--- src/rtl/imem_loader.sv ---
// Boot loader: packs a little-endian byte stream (header N, then 4*N bytes) into
// 32-bit instruction-memory writes. Define LOADER_CHECKSUM_EN for a trailing checksum byte.
module imem_loader #(
  parameter int DEPTH  = 64,
  parameter int ADDR_W = 6
) (
  input  logic              clk,
  input  logic              rst,
  input  logic              start,
  input  logic [7:0]        byte_in,
  input  logic              byte_valid,
  output logic              byte_ready,
  output logic              wr_en,
  output logic [ADDR_W-1:0] wr_addr,
  output logic [31:0]       wr_data,
  output logic              cpu_hold,
  output logic              done,
  output logic              error,
  output logic [ADDR_W:0]   words_loaded,
  output logic [2:0]        dbg_state
);

  // Handshake: a byte moves on a rising edge where byte_valid && byte_ready;
  // byte_ready depends only on the current state, never on byte_valid.
  typedef enum logic [2:0] {
    S_IDLE   = 3'd0,
    S_HEADER = 3'd1,
    S_DATA   = 3'd2,
`ifdef LOADER_CHECKSUM_EN
    S_CHECK  = 3'd3,
`endif
    S_DONE   = 3'd4,
    S_ERR    = 3'd5
  } state_e;

  localparam logic [7:0] DEPTH_B = 8'(DEPTH);

  state_e            state_q, state_d;
  logic [ADDR_W:0]   n_q, n_d;
  logic [ADDR_W-1:0] addr_q, addr_d;
  logic [ADDR_W:0]   words_q, words_d;
  logic [1:0]        lane_q, lane_d;
  logic [23:0]       shift_q, shift_d;
  logic              wr_en_q, wr_en_d;
  logic [ADDR_W-1:0] wr_addr_q, wr_addr_d;
  logic [31:0]       wr_data_q, wr_data_d;
  logic              cpu_hold_q, cpu_hold_d;
  logic              done_q, done_d;
  logic              error_q, error_d;
`ifdef LOADER_CHECKSUM_EN
  logic [7:0]        sum_q, sum_d;
  logic [7:0]        sum_chk;
`endif
  logic              accept;
  logic              last_word;

`ifdef LOADER_CHECKSUM_EN
  assign byte_ready = (state_q == S_HEADER) || (state_q == S_DATA) || (state_q == S_CHECK);
  assign sum_chk    = sum_q + byte_in;
`else
  assign byte_ready = (state_q == S_HEADER) || (state_q == S_DATA);
`endif
  assign accept    = byte_valid && byte_ready;
  assign last_word = ((words_q + 1'b1) == n_q);

  always_comb begin
    state_d    = state_q;
    n_d        = n_q;
    addr_d     = addr_q;
    words_d    = words_q;
    lane_d     = lane_q;
    shift_d    = shift_q;
    wr_en_d    = 1'b0;
    wr_addr_d  = wr_addr_q;
    wr_data_d  = wr_data_q;
    cpu_hold_d = cpu_hold_q;
    done_d     = done_q;
    error_d    = error_q;
`ifdef LOADER_CHECKSUM_EN
    sum_d      = sum_q;
`endif
    case (state_q)
      S_IDLE: begin
        if (start) state_d = S_HEADER;
      end
      S_HEADER: begin
        if (accept) begin
          if (byte_in == 8'h00 || byte_in > DEPTH_B) begin
            state_d    = S_ERR;
            error_d    = 1'b1;
            cpu_hold_d = 1'b1;
          end else begin
            n_d     = byte_in[ADDR_W:0];
            addr_d  = '0;
            words_d = '0;
            lane_d  = 2'd0;
`ifdef LOADER_CHECKSUM_EN
            sum_d   = 8'h00;
`endif
            state_d = S_DATA;
          end
        end
      end
      S_DATA: begin
        if (accept) begin
`ifdef LOADER_CHECKSUM_EN
          sum_d = sum_chk;
`endif
          if (lane_q == 2'd3) begin
            wr_en_d   = 1'b1;
            wr_data_d = {byte_in, shift_q};
            wr_addr_d = addr_q;
            addr_d    = addr_q + 1'b1;
            words_d   = words_q + 1'b1;
            lane_d    = 2'd0;
            if (last_word) begin
`ifdef LOADER_CHECKSUM_EN
              state_d = S_CHECK;
`else
              // done and cpu release coincide with the final write strobe
              state_d    = S_DONE;
              done_d     = 1'b1;
              cpu_hold_d = 1'b0;
`endif
            end
          end else begin
            case (lane_q)
              2'd0:    shift_d[7:0]   = byte_in;
              2'd1:    shift_d[15:8]  = byte_in;
              default: shift_d[23:16] = byte_in;
            endcase
            lane_d = lane_q + 1'b1;
          end
        end
      end
`ifdef LOADER_CHECKSUM_EN
      S_CHECK: begin
        if (accept) begin
          if (sum_chk == 8'h00) begin
            state_d    = S_DONE;
            done_d     = 1'b1;
            cpu_hold_d = 1'b0;
          end else begin
            state_d    = S_ERR;
            error_d    = 1'b1;
            cpu_hold_d = 1'b1;
          end
        end
      end
`endif
      S_DONE, S_ERR: begin
        if (start) begin
          state_d    = S_HEADER;
          done_d     = 1'b0;
          error_d    = 1'b0;
          cpu_hold_d = 1'b1;
        end
      end
      default: state_d = S_IDLE;
    endcase
  end

  always_ff @(posedge clk) begin
    if (rst) begin
      state_q    <= S_IDLE;
      n_q        <= '0;
      addr_q     <= '0;
      words_q    <= '0;
      lane_q     <= 2'd0;
      shift_q    <= '0;
      wr_en_q    <= 1'b0;
      wr_addr_q  <= '0;
      wr_data_q  <= '0;
      cpu_hold_q <= 1'b1;
      done_q     <= 1'b0;
      error_q    <= 1'b0;
`ifdef LOADER_CHECKSUM_EN
      sum_q      <= 8'h00;
`endif
    end else begin
      state_q    <= state_d;
      n_q        <= n_d;
      addr_q     <= addr_d;
      words_q    <= words_d;
      lane_q     <= lane_d;
      shift_q    <= shift_d;
      wr_en_q    <= wr_en_d;
      wr_addr_q  <= wr_addr_d;
      wr_data_q  <= wr_data_d;
      cpu_hold_q <= cpu_hold_d;
      done_q     <= done_d;
      error_q    <= error_d;
`ifdef LOADER_CHECKSUM_EN
      sum_q      <= sum_d;
`endif
    end
  end

  assign wr_en        = wr_en_q;
  assign wr_addr      = wr_addr_q;
  assign wr_data      = wr_data_q;
  assign cpu_hold     = cpu_hold_q;
  assign done         = done_q;
  assign error        = error_q;
  assign words_loaded = words_q;
  assign dbg_state    = state_q;

endmodule
--- config.mk ---
export PLATFORM = ihp-sg13g2
export DESIGN_NAME = imem_loader
export DESIGN_NICKNAME = d
export VERILOG_FILES = /design/src/rtl/imem_loader.sv
export SDC_FILE = /design/constraint.sdc
export NUM_CORES = 1
export LEC_CHECK = 0
export BUFFER_PORTS_ARGS = -buffer_cell sg13g2_buf_2
export CAP_MARGIN = 0
export CORE_MARGIN = 20
export CORE_UTILIZATION = 45
export CTS_BUF_LIST = sg13g2_buf_4 sg13g2_buf_8
export DETAILED_ROUTE_END_ITERATION = 8
export PLACE_DENSITY_LB_ADDON = 0.1
export SLEW_MARGIN = 10
export SYNTH_ARGS = -nofsm -noshare
export SYNTH_HDL_FRONTEND = slang
export SYNTH_SLANG_ARGS = --single-unit
--- constraint.sdc ---
create_clock -name clk -period 1.4 [get_ports clk]
set_clock_uncertainty 0.15 [all_clocks]
set_input_delay 0.07 -clock clk [delete_from_list [all_inputs] [get_ports clk]]
set_output_delay 0.07 -clock clk [all_outputs]
set_load 0.05 [all_outputs]
==> results list <==
* Result of the run: finished, violations left
- The checks that failed: fanout limit, setup timing.
- The tool flagged a number of max-cap violations equal to 0.
* Final design instance area without fill: 10,200 sq um
- Cell accounting for the most synthesized area: dfrbpq_1
- Vertical die dimension: 172 um
* GP Congestion: 0.483
* Post-route ant nets: 0
- Setup violations remaining at the end of the flow were counted as 3.
- Quantity of I/O buffers inserted on ports: 64
- Number of CTS-inserted buffers: 17
- Based on the critical path, the design can be clocked at up to 708 MHz.
- Number of cells after detailed placement: 659
- Final setup margin: -0.0126 ns
- Endpoint of the worst hold-timing path: dbg_state[1]
- Dividing the final minimum period by the clock period gives 1.01.
* Setup repair after global routing missed its margin: true
- For the worst setup path, the data required time is 1.47 ns.
- The analysis attributes to cell leakage a power of 456 nW.
- Number of placed I/O pins: 65
* Seq cells post-synth: 91
- The clock tree synthesis step divided the H-tree into 4 levels.
- The tightest min-delay check is of the in2reg type.
* Slew Limit Headroom: 0.912
- Final Total Pwr: 0.00533 W
- Category of the worst setup path launch point: register
- Depth of the worst register-to-register path: 6
- Via count of the first global-routing pass: 3,888
- Dividing the synthesized area by the synthesized cell count gives 16.7 sq um.
- Total Routing Usage GR: 0.0757
* Top area cells in the synthesized netlist: dfrbpq_1 57%, nand2_1 12%, a21oi_1 9.2%
* Final wirelength: 16,100 um
- Peak supply drop: 7.92 mV
- Fraction of layout instances using a drive strength above 1: 0.166
* Power density over cell area: 521 nW/um^2
* Most instantiated flip-flop cell in the synthesis netlist: dfrbpq_1
- Row count: 34
- The worst register-to-register path begins at words_loaded[1].
* Clock root buffer: buf_4
* Maximum number of pins on one net before global-route repair: 17
- Vias after detailed routing: 3,740
* Capturing element type of the critical path: register
* Sequential share of the synthesized area: 0.570
- Wire length of the first global-routing pass: 25,200 um
* Fraction of synthesized cell area taken by the top area cell type: 0.570
- During tapcell insertion the tool placed 0 well taps.
- Reg clk slew, reported paths: 0.04 ns
* Critical path arrival: 1.48 ns
- The count of cells in the finished layout, fillers not included, comes to 719.
- Final hold vios: 0
* Category of the critical setup timing path: reg2reg
- Global-route congestion overflow total: 0
- The worst hold path passes through 3 cells.
- CTS tree: done
- For this design, the sink count on the clock tree is 91.
- Via density: 5.20
- Cell area after technology mapping: 7820 sq um
- For this configuration, the core starts out at a cell density of 0.462.
- Horiz. Die Dim: 172 um
- Count of warnings emitted by yosys: 1
- Synth cell types: 34
* Number of buffers between clock root and the deepest sink: 2
* Most repeated cell in the gate-level netlist after synthesis: nand2_1
- Fin util: 0.605
- Measured slew at the worst slew-check pin: 0.220 ns
- Of all nets on the critical path, the largest fanout is 5.
- Layout Nets: 718
- The number of max-fanout violations in the final report came to 1.
- Placeable core area: 16,900 sq um
- For this block, the initial DRC count from the detailed router was 171.
- For the worst-skew pair, the clock arrives at the later sink with an insertion delay of 0.34 ns.
- Routed len/inst: 22.4 um
* Placed standard-cell area: 9340 sq um
- Post-synthesis cell count: 467
- The repair_antennas step left the layout with diodes totalling 0.
- Setup slack on the worst reg-to-reg path comes out at -0.01 ns.
* Synth-to-layout area growth: 30.8%
- Initial antenna violation count: 0
* Die Outline Area: 29,500 sq um
* Min Tclk post-route: 1.41 ns
- Detailed Routing Iterations Pass 1: 4
- Final Slew Violations: 0
- In this run the most critical hold path is launched from rst.
- In the routed design, unresolved DRC markers number 0.
- Reg2reg end: done
- By count the netlist is led by 133 x nand2_1, 91 x dfrbpq_1, 79 x a21oi_1.
* Total half-perimeter wirelength after legalization and detailed placement: 12,300 um
==> worst max path at each step <==
stage               slack [ns]            start           to
floorplan                -0.02  words_loaded[2]         done
global placement          0.02     dbg_state[0]  wr_data[11]
detailed placement      -0.008  words_loaded[0]     cpu_hold
CTS                      0.001  words_loaded[0]     cpu_hold
global route             -0.08  words_loaded[1]     cpu_hold
finish                   -0.01  words_loaded[1]         done
==> stage by stage <==
stage          setup TNS (ns)  setup WS (ns)  hold WS [ns]
2_1_floorplan         -0.0561        -0.0186      -0.00386
3_3_place_gp                0         0.0151         0.118
3_5_place_dp          -0.0135       -0.00841         0.116
4_1_cts                     0        0.00118         0.120
5_1_grt                -0.568        -0.0822         0.123
6_report              -0.0262        -0.0126         0.129
==> layout by cell type (no fill, tap or decap), types with 3 or more instances in the layout <==
master	instances
nor2b_1	6
and2_1	10
nand3_1	6
buf_2	70
nand4_1	3
buf_8	20
dfrbpq_1	85
mux2_1	10
nand2_1	130
buf_1	66
xor2_1	3
o21ai_1	20
nand3b_1	5
tiehi	91
a22oi_1	3
nand2b_1	3
dlygate4sd3_1	12
a221oi_1	3
nand2_2	5
nor2_1	21
a21oi_1	78
nor2_2	3
xnor2_1	6
buf_4	6
and3_1	3
inv_1	25
dfrbpq_2	6
==> cells by family (layout without fill, tap and decap cells) <==
kind of cell | after synthesis | count (layout) | synth area share
AO/OA/AOI/OAI | 108 | 108 | 0.130
XOR/XNOR | 9 | 9 | 0.0167
buffers and inverters | 37 | 199 | 0.0362
flip-flops | 91 | 91 | 0.570
multiplexers | 10 | 10 | 0.0232
other | 1 | 91 | 0.000929
AND/OR/NAND/NOR | 211 | 211 | 0.223
==> report_power, final <==
part | total (W) | internal [W] | switching [W]
registers | 0.00353 | 0.00352 | 0.00000681
logic | 0.000204 | 0.0000686 | 0.000135
clock network | 0.00159 | 0.000895 | 0.000700
total | 0.00533 | 0.00449 | 0.000842
==> critical path: stages (launching register included) <==
cell and delay [ns]:
dfrbpq_2 0.21, and4_2 0.21, and3_1 0.17, xnor2_1 0.09
or4_1 0.27, o21ai_1 0.10, nor2b_1 0.10
==> state kept, by name, indices dropped and copies added (netlist names), 2 cells and up <==
signal / count
wr_addr: 6
addr_q: 6
n_q: 7
dbg_state: 3
shift_q: 24
words_loaded: 7
lane_q: 2
wr_data: 32
==> routing by layer <==
layer	GRT usage	up-vias	wire length [um]
Metal1	-	2037	-
Metal2	0.194	1657	9190
Metal3	0.117	46	6750
Metal4	0	0	168
Metal5	0	-	0
==> final cells by class <==
cell class                      count  area (sq um)
Tie cell                           91           660
Inverter                           10          54.4
Fill cell                         953          6680
Multi-Input combinational cell    338          3090
Sequential cell                    91          4470
Timing Repair Buffer              157          1480
Clock inverter                     15          81.6
Clock buffer                       17           392
==> repair_timing <==
action                                  in CTS  in global routing
endpoints found under the setup margin       6                 66
hold endpoints to repair                    44                  0
hold buffers                                12                  0
resized for setup                            2                 17
pin swaps                                    1                 15
setup buffers                                0                 17
Note: power is estimated with default switching activity, not from simulation.
